===== config.mk =====
export PLATFORM = ihp-sg13g2
export DESIGN_NAME = port_lock_arbiter_flat
export DESIGN_NICKNAME = d
export VERILOG_FILES = /design/src/rtl/port_lock_arbiter_if.sv /design/src/rtl/port_lock_arbiter.sv /design/src/flat_wrapper.sv
export SDC_FILE = /design/constraint.sdc
export NUM_CORES = 1
export LEC_CHECK = 0
export BUFFER_PORTS_ARGS = -buffer_cell sg13g2_buf_4
export CAP_MARGIN = 20
export CELL_PAD_IN_SITES_DETAIL_PLACEMENT = 1
export CELL_PAD_IN_SITES_GLOBAL_PLACEMENT = 1
export CORE_AREA = 18 18 81 84
export DETAILED_ROUTE_END_ITERATION = 16
export DIE_AREA = 0 0 99 102
export GPL_TIMING_DRIVEN = 0
export PLACE_DENSITY_LB_ADDON = 0.1
export SLEW_MARGIN = 20
export SYNTH_ARGS = -nofsm -noshare
export SYNTH_HDL_FRONTEND = slang
export SYNTH_SLANG_ARGS = --single-unit

===== constraint.sdc =====
create_clock -name clk -period 1.14 [get_ports clk]
set_input_delay 0 -clock clk [delete_from_list [all_inputs] [get_ports clk]]
set_output_delay 0 -clock clk [all_outputs]
set_load 0.005 [all_outputs]

===== src/rtl/port_lock_arbiter_if.sv =====
// port_lock_arbiter_if: request/release and grant/status bundle for one arbitrated output port
interface port_lock_arbiter_if #(
  parameter int NUM_REQ = 4
);
  localparam int IDW = $clog2(NUM_REQ);
  logic [NUM_REQ-1:0] req;
  logic [NUM_REQ-1:0] rel;
  logic [NUM_REQ-1:0] grant;
  logic [IDW-1:0] grant_id;
  logic busy;
  logic proto_err;
  logic timeout;
  modport master (
    output req, rel,
    input  grant, grant_id, busy, proto_err, timeout
  );
  modport slave (
    input  req, rel,
    output grant, grant_id, busy, proto_err, timeout
  );
endinterface


===== src/rtl/port_lock_arbiter.sv =====
// port_lock_arbiter: round-robin arbiter locking one output port to a requester until release; PORT_TIMEOUT_EN adds a forced release after MAX_HOLD cycles
module port_lock_arbiter #(
  parameter int NUM_REQ = 4,
  parameter int MAX_HOLD = 64
) (
  input logic clk,
  input logic rst,
  port_lock_arbiter_if.slave bus
);
  localparam int IDW = $clog2(NUM_REQ);
  typedef enum logic {IDLE, LOCKED} state_t;
  state_t state;
  logic [IDW-1:0] ptr;
  logic [IDW-1:0] win;
  logic [IDW-1:0] nxt;
  logic [IDW:0] s;
  logic rel_c;
  logic to_hit;
  // first asserted request scanning upward from ptr with wrap; downward loop lets the nearest index win
  always_comb begin
    win = '0;
    s = '0;
    for (int i = NUM_REQ - 1; i >= 0; i--) begin
      s = {1'b0, ptr} + (IDW+1)'(i);
      s = s >= (IDW+1)'(NUM_REQ) ? s - (IDW+1)'(NUM_REQ) : s;
      win = bus.req[s[IDW-1:0]] ? s[IDW-1:0] : win;
    end
  end
  assign nxt = bus.grant_id == IDW'(NUM_REQ - 1) ? '0 : bus.grant_id + 1'b1;
  assign rel_c = bus.rel[bus.grant_id] | ~bus.req[bus.grant_id];
`ifdef PORT_TIMEOUT_EN
  localparam int CW = $clog2(MAX_HOLD);
  logic [CW-1:0] cnt;
  assign to_hit = cnt == CW'(MAX_HOLD - 1);
`else
  assign to_hit = 1'b0;
  assign bus.timeout = 1'b0;
`endif
  // ownership FSM with registered outputs; pointer advances only on release
  always_ff @(posedge clk) begin
    if (rst) begin
      state <= IDLE;
      bus.grant <= '0;
      bus.grant_id <= '0;
      bus.busy <= 1'b0;
      bus.proto_err <= 1'b0;
      ptr <= '0;
`ifdef PORT_TIMEOUT_EN
      cnt <= '0;
      bus.timeout <= 1'b0;
`endif
    end else if (state == IDLE) begin
      bus.proto_err <= |bus.rel;
`ifdef PORT_TIMEOUT_EN
      cnt <= '0;
      bus.timeout <= 1'b0;
`endif
      if (|bus.req) begin
        state <= LOCKED;
        bus.grant <= NUM_REQ'(1) << win;
        bus.grant_id <= win;
        bus.busy <= 1'b1;
      end
    end else begin
      bus.proto_err <= |(bus.rel & ~bus.grant);
`ifdef PORT_TIMEOUT_EN
      cnt <= cnt + 1'b1;
      bus.timeout <= to_hit & ~rel_c;
`endif
      if (rel_c | to_hit) begin
        state <= IDLE;
        bus.grant <= '0;
        bus.busy <= 1'b0;
        ptr <= nxt;
      end
    end
  end
endmodule


===== src/flat_wrapper.sv =====
// flat-port wrapper written by rule: the top's interface ports become plain ports
module port_lock_arbiter_flat 
#(
  parameter int NUM_REQ = 4,
  parameter int MAX_HOLD = 64
)
  (clk, rst, bus_req, bus_rel, bus_grant, bus_grant_id, bus_busy, bus_proto_err, bus_timeout);
  port_lock_arbiter_if #(.NUM_REQ(NUM_REQ)) bus_i ();
  input logic clk;
  input logic rst;
  input wire logic [$bits(bus_i.req)-1:0] bus_req;
  input wire logic [$bits(bus_i.rel)-1:0] bus_rel;
  output wire logic [$bits(bus_i.grant)-1:0] bus_grant;
  output wire logic [$bits(bus_i.grant_id)-1:0] bus_grant_id;
  output wire logic [$bits(bus_i.busy)-1:0] bus_busy;
  output wire logic [$bits(bus_i.proto_err)-1:0] bus_proto_err;
  output wire logic [$bits(bus_i.timeout)-1:0] bus_timeout;
  assign bus_i.req = bus_req;
  assign bus_i.rel = bus_rel;
  assign bus_grant = bus_i.grant;
  assign bus_grant_id = bus_i.grant_id;
  assign bus_busy = bus_i.busy;
  assign bus_proto_err = bus_i.proto_err;
  assign bus_timeout = bus_i.timeout;
  port_lock_arbiter #(.NUM_REQ(NUM_REQ), .MAX_HOLD(MAX_HOLD)) u_core (.clk(clk), .rst(rst), .bus(bus_i));
endmodule

Word-level counts from Yosys, hierarchy flattened
Cells that the tools add are included.
{"block": "classes", "reduce_logical": 7, "n_bitwise": 5, "eq_ne": 2, "n_addsub": 8, "mux": 31, "order_cmp": 9, "shift": 1}
{"cell": "2-bit 2-to-1 mux", "count": 9}
{"cell": "2-bit by 3-bit less-than comparator with 1-bit output, second input constant", "count": 5}
{"cell": "1-bit 2-to-1 mux", "count": 13}
{"cell": "1-bit binary-select mux with 2-bit select", "count": 6}
{"cell": "4-bit 2-to-1 mux", "count": 3}
{"cell": "4-bit OR reduction", "count": 3}
{"cell": "3-bit >= comparator, second input constant", "count": 3}
{"cell": "2-bit by 1-bit subtractor with 2-bit output, second input constant", "count": 4}
{"cell": "2-bit by 2-bit adder with 3-bit output, second input constant", "count": 2}
{"cell": "2-bit AND reduction", "count": 3}
{"cell": "4-bit AND", "count": 1}
{"cell": "4-bit inverter", "count": 1}
{"cell": "1-bit by 2-bit left shift with 4-bit output, first input constant", "count": 1}
{"cell": "2-bit by 1-bit adder with 3-bit output, second input constant", "count": 1}
{"cell": "2-bit by 3-bit >= comparator with 1-bit output, second input constant", "count": 1}
{"cell": "2-bit by 1-bit adder with 2-bit output, second input constant", "count": 1}
{"cell": "2-bit equality test, second input constant", "count": 1}
{"cell": "2-bit inequality test, second input constant", "count": 1}
{"cell": "1-bit inverter", "count": 2}
{"cell": "2-bit nonzero test", "count": 1}
{"cell": "1-bit bitwise OR", "count": 1}
{"block": "word_totals", "regBits": 11, "output_inout_bits": 9, "word_cells": 69, "input_bits": 10}

Logic depth before layout (Yosys ltp)
Gate-level depths: netlist (run 1).
{"block": "depth", "word_depth": 12, "ltp_mapped": 6, "mapped_depth_nobuf": 5}

Worst setup path after synthesis (run 1)
No wires, ideal clock.
{"block": "synth_path", "kind": "register to register", "from": "register, netlist name u_core.bus.grant_id[0]", "to": "register u_core.ptr[0]", "path_buffers": 1, "setup_ns": 0.120, "arrival_time_ns": 0.791, "period_less_slack_ns": 0.911, "path_slack_ns": 0.229, "required_time_ns": 1.020, "stages_incl_launch_ff": 7, "path_cell_list": "dfrbpq_1 > and2_1 > a221oi_1 > o21ai_1 > buf_4 > mux2_1 > nor2_1"}
{"block": "synth_between", "elab_chain_len": 5, "word_cells_on_any_way": 10, "classes_between": "1 x add/sub; 1 x eq/ne; 5 x mux; 2 x bitwise; 1 x reduce/logical"}
{"element": "1-bit binary-select mux with 2-bit select", "line_no": "port_lock_arbiter.sv:30", "rtl": "assign rel_c = bus.rel[bus.grant_id] | ~bus.req[bus.grant_id];"}
{"element": "1-bit 2-to-1 mux (implied by the code)", "line_no": "port_lock_arbiter.sv:30"}
{"element": "1-bit inverter", "line_no": "port_lock_arbiter.sv:30"}
{"element": "1-bit bitwise OR", "line_no": "port_lock_arbiter.sv:30"}
{"element": "2-bit AND reduction (no line)"}
{"element": "end signal: assignment", "line_no": "port_lock_arbiter.sv:74", "rtl": "ptr <= nxt;"}
{"element": "end: declaration", "line_no": "port_lock_arbiter.sv:13", "rtl": "logic [IDW-1:0] ptr;"}
Parallel ways exist; a longest one is shown, timed or not. The select of a mux whose other input is x is not followed.
A chain may end at the register's enable or synchronous reset.

Final worst setup path (run 1)
{"block": "layout_path", "from": "register, netlist name u_core.bus.grant_id[1]", "to": "register u_core.ptr[1]"}
{"block": "layout_between", "elab_chain_len": 5, "word_cells_on_any_way": 10, "classes_between": "1 x add/sub; 1 x eq/ne; 5 x mux; 2 x bitwise; 1 x reduce/logical"}
{"element": "1-bit binary-select mux with 2-bit select", "line_no": "port_lock_arbiter.sv:30"}
{"element": "1-bit 2-to-1 mux (implied by the code)", "line_no": "port_lock_arbiter.sv:30"}
{"element": "1-bit inverter", "line_no": "port_lock_arbiter.sv:30"}
{"element": "1-bit bitwise OR", "line_no": "port_lock_arbiter.sv:30"}
{"element": "2-bit AND reduction (no line)"}
Parallel ways exist; a longest one is shown, timed or not. The select of a mux whose other input is x is not followed.

==> results of run 1 <==
power groups by stage:
stage / sequential, mW / clock [mW] / combinational [mW]
after global placement: 0.585 / 0 / 0.146
after floorplan: 0.579 / 0 / 0.0798
final: 0.574 / 0.144 / 0.170
after detailed placement: 0.584 / 0 / 0.150
after CTS: 0.575 / 0.153 / 0.154
after global routing: 0.576 / 0.168 / 0.189
kinds of logic (layout without fill, tap and decap cells):
group,after synthesis,count (layout),share of synthesized area
AO/OA/AOI/OAI,19,19,0.165
buffers and inverters,9,41,0.0540
AND/OR/NAND/NOR,33,33,0.252
XOR/XNOR,1,1,0.0123
flip-flops,11,11,0.458
multiplexers,3,3,0.0463
other,2,12,0.0123
layout by cell type, fill, tap and decap left out, drive strengths merged:
master / synthesis / routed
buf: 3 / 33
tiehi: 1 / 11
dfrbpq: 11 / 11
nand2: 10 / 10
a21oi: 8 / 8
inv: 6 / 7
nor2b: 6 / 6
o21ai: 5 / 5
nor2: 5 / 5
a22oi: 3 / 3
a221oi: 3 / 3
mux2: 3 / 3
nand3: 3 / 3
nand4: 3 / 3
and2: 2 / 2
xnor2: 1 / 1
nor4: 1 / 1
or2: 1 / 1
nand2b: 1 / 1
or4: 1 / 1
tielo: 1 / 1
dlygate4sd3: 0 / 1
worst reg2reg max path, delay by kind of cell (launching register included):
| kind | cells | stage delay [ns] |
|---|---|---|
| buf+inv | 2 | 0.23 |
| simple gates | 2 | 0.16 |
| mux | 1 | 0.16 |
| compound gates | 2 | 0.13 |
| flops | 1 | 0.23 |
sequential cells by signal, indices dropped and copies added, names as in the netlist:
signal and flops:
u_core.bus.proto_err 1, u_core.bus.grant_id 2, u_core.state 1, u_core.bus.busy 1, u_core.bus.grant 4, u_core.ptr 2
cell type report:
type	instances	area [um2]
inverter	6	32.7
sequential	11	544
clock inverter	1	5.44
buffer	3	30.8
timing repair buffer	28	345
multi-input combinational	56	566
tie	12	87.1
clock buffer	3	27.2
fill	304	2370
worst paths after layout:
| check | startpoint | end | slack, ns | cells past startpoint |
|---|---|---|---|---|
| worst min register to register | u_core.bus.busy | u_core.bus.busy | 0.32 | 2 |
| worst min-delay path | bus_rel[0] | u_core.bus.proto_err | 0.04 | 3 |
| worst max register to register | u_core.bus.grant_id[1] | u_core.ptr[1] | 0.10 | 7 |
| worst max-delay path | u_core.bus.grant_id[1] | u_core.ptr[1] | 0.10 | 7 |
timing repair:
action,CTS,global route
resized for setup,3,4
hold endpoints to repair,1,0
setup buffers,0,8
pin swaps,0,3
setup endpoints to repair,6,7
cloned,0,0
hold buffers,1,0
per-layer routing:
metal	global-route usage	routed length, um
Metal4	0	16
Metal5	0	0
Metal3	0.0580	1210
Metal2	0.0964	1430
metrics by stage:
step           utilization  setup WS (ns)  power, mW
2_1_floorplan            -          0.229      0.659
3_3_place_gp         0.373         0.0862      0.731
3_5_place_dp         0.376        -0.0680      0.734
4_1_cts              0.390         0.0305      0.881
5_1_grt              0.409        0.00143      0.933
6_report             0.409          0.105      0.888
==> impl_metrics.toml, run 1 <==
[clock_network]
path_clk_slew_ns = 0.07
cts_buffers = 3
htreeDepth = 1
cts.sinks = 11
cts_root_buf = "buf_2"
cts_tree = "built"
clock_latency_ns = 0.17
clk_path_buf_depth = 2

[synthesis]
synthDistinctLibCells = 23
synth_top_area_cell = "dfrbpq_1"
synthDominantCellAreaShare = 0.458
syn-instance-count = 78
ys_seq_area_frac = 0.458
synth_commonest_cells = "dfrbpq_1, nand2_1, a21oi_1"
ys_warn_count = 1
post_synth.cell_area_avg_um2 = 15.1
yosysMostFrequentCell = "dfrbpq_1"
synth_area_um2 = 1180
synth-seq-cells = 11
synth.top_cells.by_area = "dfrbpq_1, a21oi_1, nand2_1, mux2_1, nor2b_1"
synth_flop_cell = "dfrbpq_1"

[route]
wl_per_cell_um = 22.1
ant_nets = 0
drc = 0
drt-total-wl_um = 2660
via_count = 647
drt_first_pass_iters = 4
drt_iter0_drc = 43
via_per_inst = 5.39

[setup_path]
criticalPathCategory = "reg -> reg"
slowest_stage = "dfrbpq_2"
crit_arrival_ns = 1.09
required_ns = 1.20
cp_top_family = "flip-flops"
worstPathCellList = "nor2b_2 -> a221oi_1 -> o21ai_1 -> buf_4 -> buf_4 -> mux2_1 -> nor2_1"
cpMostUsedCell = "buf_4"
cp-end-kind = "flip-flop"
critPathMaxFanout = 8
slowest_delay_ns = 0.23
critPathBufInv = 2
start_kind = "flip-flop"

[placement]
placed_area_um2 = 1510
place_congestion = 0.454
io_buffers = 17
dp.cells = 107
place_hpwl_um = 2140

[power_and_ir_drop]
p_leak_nw = 145
p_int_mw = 0.704
sw_frac_of_total = 0.207
peakVddDrop_v = 0.00432
p_per_area_nw_per_um2 = 542
power_frac_seq = 0.647
p_clk_frac = 0.162
combPwrFrac = 0.191
p_switching_mw = 0.184

[timing]
fmax_mhz = 966
clock_skew_ns = 0.00730
hold_slack_ns = 0.0405
period_share = 0.908
hold_viol_final = 0
setup_viol = 0
fanout_violations = 0
rsz0062_at_grt = "false"
slew_headroom = 0.922
tightest_slew_ns = 0.195
drv_slew = 0
fin_tns_setup_ns = 0
final.min_clock_period_ns = 1.04

[global_route]
antenna_found_initial = 0
grt.overflow.total = 0
grt_pass1_vias = 651
track_usage = 0.0377
grt_max_degree = 9
grt_pass1_wl_um = 4100

[floorplan]
die_h_um = 102
taps = 0
initial_utilization = 0.293
pin_count = 19
fp.dieW_um = 99
fp-row-count = 17
die-area_um2 = 10100
fp.coreArea_um2 = 4010

[final_layout]
nets = 131
final_cells = 120
stdcell_area_um2 = 1640
area_growth_pct = 39.4
drive_above_1_share = 0.250
antenna-diode-count = 0

[worst_hold_path]
hold_path.class = "in -> reg"

[outcome]
outcome = "complete, no violations"

[run]
maxCapViolCount = 0
(Power assumes the default switching activity.)
==> run 2: changes to the inputs <==
--- a/config.mk
+++ b/config.mk
@@ -12,7 +12,6 @@
 export CORE_AREA = 18 18 81 84
 export DETAILED_ROUTE_END_ITERATION = 16
 export DIE_AREA = 0 0 99 102
-export GPL_TIMING_DRIVEN = 0
 export PLACE_DENSITY_LB_ADDON = 0.1
 export SLEW_MARGIN = 20
 export SYNTH_ARGS = -nofsm -noshare
==> constraint.sdc (replaced) <==
create_clock -name clk -period 1.14 [get_ports clk]
set_input_delay 0.114 -clock clk [delete_from_list [all_inputs] [get_ports clk]]
set_output_delay 0.114 -clock clk [all_outputs]
set_load 0.005 [all_outputs]
==> impl_metrics.toml, run 2 (synthesis results as in run 1) <==
[outcome]
outcome = "complete, no violations"

[worst_hold_path]
hold_path.class = "in -> reg"

[floorplan]
die_h_um = 102
initial_utilization = 0.293
fp.coreArea_um2 = 4010
taps = 0
die-area_um2 = 10100
pin_count = 19
fp-row-count = 17
fp.dieW_um = 99

[global_route]
antenna_found_initial = 0
grt_pass1_vias = 682
track_usage = 0.0381
grt_max_degree = 8
grt.overflow.total = 0
grt_pass1_wl_um = 4180

[setup_path]
cp-end-kind = "flip-flop"
critPathMaxFanout = 4
slowest_stage = "dfrbpq_1"
crit_arrival_ns = 1.07
slowest_delay_ns = 0.23
critPathBufInv = 0
criticalPathCategory = "reg -> reg"
start_kind = "flip-flop"
worstPathCellList = "nand2_1 -> a221oi_1 -> nor2_2 -> or4_1 -> o21ai_1"
required_ns = 1.19
cp_top_family = "simple AND/OR/NAND/NOR gates"

[run]
maxCapViolCount = 0

[final_layout]
regMostFlops = "u_core.bus.grant"
fillers = 310
final_common_cell = "buf_4"
register_area_um2 = 541
area_growth_pct = 33.0
multiInputGateArea_um2 = 562
nets = 125
stdcell_area_um2 = 1560
final_cells = 114
antenna-diode-count = 0
mostFrequentLayoutCells = "buf_4, tiehi, nand2_1, dfrbpq_1, a21oi_1"
largest_reg_flops = 4
drive_above_1_share = 0.219
reg_top3 = "u_core.bus.grant (4), u_core.bus.grant_id (2), u_core.ptr (2)"

[route]
drc = 0
drt_iter0_drc = 34
wl_per_cell_um = 23.1
drt-total-wl_um = 2630
ant_nets = 0
via_per_inst = 5.53
via_count = 630
drt_first_pass_iters = 3

[placement]
placed_area_um2 = 1510
io_buffers = 17
dp.cells = 108
place_congestion = 0.456
place_hpwl_um = 2140
preCtsSetupSlack_ns = 0.0428

[clock_network]
cts.sinks = 11
holdBufCountCts = 0
cts_tree = "built"
clk_path_buf_depth = 2
htreeDepth = 1
path_clk_slew_ns = 0.07
cts_buffers = 3
clock_latency_ns = 0.17
cts_root_buf = "buf_2"

[power_and_ir_drop]
peakVddDrop_v = 0.00360
p_per_area_nw_per_um2 = 556
p_leak_nw = 148

[timing]
setup_viol = 0
fin_tns_setup_ns = 0
fanout_violations = 0
fmax_mhz = 974
slew_headroom = 0.913
setup_ws_ns = 0.114
final.min_clock_period_ns = 1.03
hold_viol_final = 0
tightest_slew_ns = 0.219
drv_slew = 0
period_share = 0.900
clock_skew_ns = 0.000777
-- run 2: changes by cell type in the layout (fill, tap and decap cells not counted), sizes merged --
cell and change:
buf -5, dlygate4sd3 -1
-- run 2: power breakdown --
group          switching (mW)  internal [mW]
sequential             0.0147          0.555
combinational          0.0801         0.0808
clock                  0.0840         0.0554
-- run 2: metal layers --
metal   part of all wire  global-route usage  vias to the layer above  wire length [um]
Metal5                 0                   0                        -                 0
Metal4            0.0076                   0                        0                20
Metal3              0.46              0.0617                        6              1220
Metal2              0.53              0.0936                      285              1390
Metal1                 -                   -                      339                 -
-- run 2: area by class of cell --
class	count	area share
Multi-Input combinational cell	56	0.360
Sequential cell	11	0.346
Timing Repair Buffer	25	0.197
Tie cell	12	0.0557
Inverter	6	0.0209
Clock buffer	3	0.0174
Clock inverter	1	0.00348
-- run 2: worst register-to-register path: stages, from the launching register on --
cell	delay (ns)
dfrbpq_1	0.23
nand2_1	0.09
a221oi_1	0.23
nor2_2	0.12
or4_1	0.17
o21ai_1	0.07
-- run 2: stage by stage --
stage / util / power [mW] / hold WS, ns
CTS: 0.384 / 0.869 / 0.0743
global route: 0.390 / 0.911 / 0.0647
floorplan: - / 0.659 / 0.167
finish: 0.390 / 0.870 / 0.0753
global placement: 0.376 / 0.733 / 0.263
detailed placement: 0.376 / 0.734 / 0.259
-- run 2: repair_timing --
| item | in CTS | in global routing |
|---|---|---|
| setup endpoints to repair | 0 | 7 |
| setup buffers | 0 | 2 |
| gates resized for setup | 0 | 4 |
-- run 2: worst paths after layout --
kind	end	slack [ns]	depth (start not counted)	startpoint
worst max-delay path	u_core.bus.grant[0]	0.11	5	u_core.ptr[1]
worst min-delay path	u_core.bus.proto_err	0.08	2	rst
worst max register to register	u_core.bus.grant[0]	0.11	5	u_core.ptr[1]
worst min register to register	u_core.bus.busy	0.32	2	u_core.bus.busy
==> run 3: changes to the inputs <==
--- a/config.mk
+++ b/config.mk
@@ -5,6 +5,7 @@
 export SDC_FILE = /design/constraint.sdc
 export NUM_CORES = 1
 export LEC_CHECK = 0
+export ABC_AREA = 1
 export BUFFER_PORTS_ARGS = -buffer_cell sg13g2_buf_4
 export CAP_MARGIN = 20
 export CELL_PAD_IN_SITES_DETAIL_PLACEMENT = 1
==> impl_metrics.toml, run 3 <==
[setup_path]
start_kind = "flip-flop"
critPathMaxFanout = 8
cp-end-kind = "flip-flop"
startpoint = "u_core.ptr[0]"
crit_arrival_ns = 1.14
required_ns = 1.19
r2r_start = "u_core.ptr[0]"
criticalPathCategory = "reg -> reg"

[global_route]
grt_pass1_vias = 824
grt.overflow.total = 0
top_usage_layer = "Metal2"
use_metal4 = 0.000470
antenna_found_initial = 0
grt_pass1_wl_um = 5070
grt_max_degree = 9
grt_util_metal2 = 0.121
gr-usage-metal3 = 0.0680
track_usage = 0.0461

[synthesis]
synth.top_cells.by_area = "dfrbpq_1, nand2_1, a21oi_1, nand3_1, nand2_2"
ys_warn_count = 1
synth_area_um2 = 1410
post_synth.cell_area_avg_um2 = 12.2
synthDistinctLibCells = 21
yosysMostFrequentCell = "nand2_1"
synthDominantCellAreaShare = 0.383
ys_seq_area_frac = 0.383
synth_flop_cell = "dfrbpq_1"
syn-instance-count = 115
synth_top_area_cell = "dfrbpq_1"
synth_commonest_cells = "nand2_1, inv_1, a21oi_1, dfrbpq_1, nand3_1"
synth-seq-cells = 11

[floorplan]
taps = 0
die_h_um = 102
die-area_um2 = 10100
fp-row-count = 17
fp.coreArea_um2 = 4010
pin_count = 19
initial_utilization = 0.351
fp.dieW_um = 99

[final_layout]
reg_top3 = "u_core.bus.grant (4), u_core.bus.grant_id (2), u_core.ptr (2)"
final_cells = 144
mostFrequentLayoutCells = "nand2_1, buf_4, inv_1, nand2_2, tiehi"
final_common_cell = "nand2_1"
stdcell_area_um2 = 1770
drive_above_1_share = 0.292
area_growth_pct = 25.8
regMostFlops = "u_core.bus.grant"
nets = 155
antenna-diode-count = 0
fin_util = 0.442
largest_reg_flops = 4

[power_and_ir_drop]
peakVddDrop_v = 0.00592
p_leak_nw = 134
p_per_area_nw_per_um2 = 627
totalPowerFinal_mw = 1.11

[placement]
preCtsSetupSlack_ns = 0.0101
dp.cells = 140
placed_area_um2 = 1710
io_buffers = 17
place_congestion = 0.494
place_hpwl_um = 2680

[timing]
hold_slack_ns = 0.0982
fin_tns_setup_ns = 0
fmax_mhz = 914
slew_headroom = 0.935
setup_ws_ns = 0.0458
period_share = 0.960
fanout_violations = 0
tightest_slew_ns = 0.162
clock_skew_ns = 0.000579
final.min_clock_period_ns = 1.09
setup_viol = 0
drv_slew = 0
hold_viol_final = 0
rsz0062_at_grt = "true"

[route]
via_count = 769
via_per_inst = 5.34
drt_iter0_drc = 39
drc = 0
drt_first_pass_iters = 4
ant_nets = 0
drt-total-wl_um = 3120
wl_per_cell_um = 21.7

[clock_network]
path_clk_slew_ns = 0.07
cts_root_buf = "buf_2"
cts_tree = "built"
cts_buffers = 3
clk_path_buf_depth = 2
htreeDepth = 1
cts.sinks = 11
clock_latency_ns = 0.16

[worst_hold_path]
min-delay-start = "rst"
hold_path.class = "in -> reg"

[outcome]
outcome = "complete, no violations"

[run]
maxCapViolCount = 0
[run 3: cell types whose count changed after synthesis, moves of 3 or more]
| cell | previous run | this run |
|---|---|---|
| nand2_2 | 0 | 8 |
| nand3_1 | 3 | 10 |
| nor2b_1 | 6 | 0 |
| a21oi_1 | 8 | 11 |
| mux2_1 | 3 | 0 |
| inv_1 | 6 | 12 |
| nand2_1 | 10 | 29 |
| a221oi_1 | 3 | 0 |
| nand4_1 | 3 | 0 |
| nor2_1 | 5 | 8 |
| o21ai_1 | 5 | 8 |
[run 3: final timing paths]
kind | endpoint | slack [ns] | cells after the start
worst max register to register | u_core.bus.grant[2] | 0.05 | 10
worst min register to register | u_core.bus.busy | 0.34 | 2
worst max-delay path | u_core.bus.grant[2] | 0.05 | 10
worst min-delay path | u_core.bus.grant[2] | 0.1 | 2
[run 3: kinds of logic (layout without fill, tap and decap cells)]
| group | after synthesis | in the layout | synth area share |
|---|---|---|---|
| compound gates | 21 | 21 | 0.140 |
| xor+xnor | 2 | 2 | 0.0206 |
| buf+inv | 17 | 36 | 0.0760 |
| flops | 11 | 11 | 0.383 |
| other cells | 2 | 12 | 0.0103 |
| simple gates | 62 | 62 | 0.370 |
[run 3: routing by layer]
metal	wire, um	part of all wire
Metal2	1730	0.55
Metal3	1350	0.43
Metal4	42	0.013
Metal5	0	0
[run 3: layout make-up]
type | count | area (um2)
repair buffers | 17 | 247
flip-flops and latches | 11 | 543
inverters | 15 | 92.5
fillers | 307 | 2240
multi-input cells | 85 | 769
tie cells | 12 | 87.1
clock inverters | 1 | 5.44
clock buffers | 3 | 27.2
[run 3: critical path, cell delays in order (launching register included)]
cell and delay [ns]:
dfrbpq_2 0.26, nand2_1 0.11, nand2_1 0.08, nor2_2 0.05, nor2_2 0.06, nand2_2 0.07
nand2_2 0.05, nand2_2 0.05, nand2_2 0.05, nand3_1 0.11, a21oi_2 0.08
[run 3: repair_timing]
action,CTS,global route
setup endpoints to repair,3,5
pin swaps,0,2
hold buffers,0,0
gates cloned,0,0
resized for setup,2,7
setup buffers,0,0
[run 3: power by group]
part           total [mW]  switching [mW]  internal, mW
Sequential          0.634          0.0451         0.589
Clock               0.139          0.0836        0.0554
Combinational       0.336           0.193         0.143
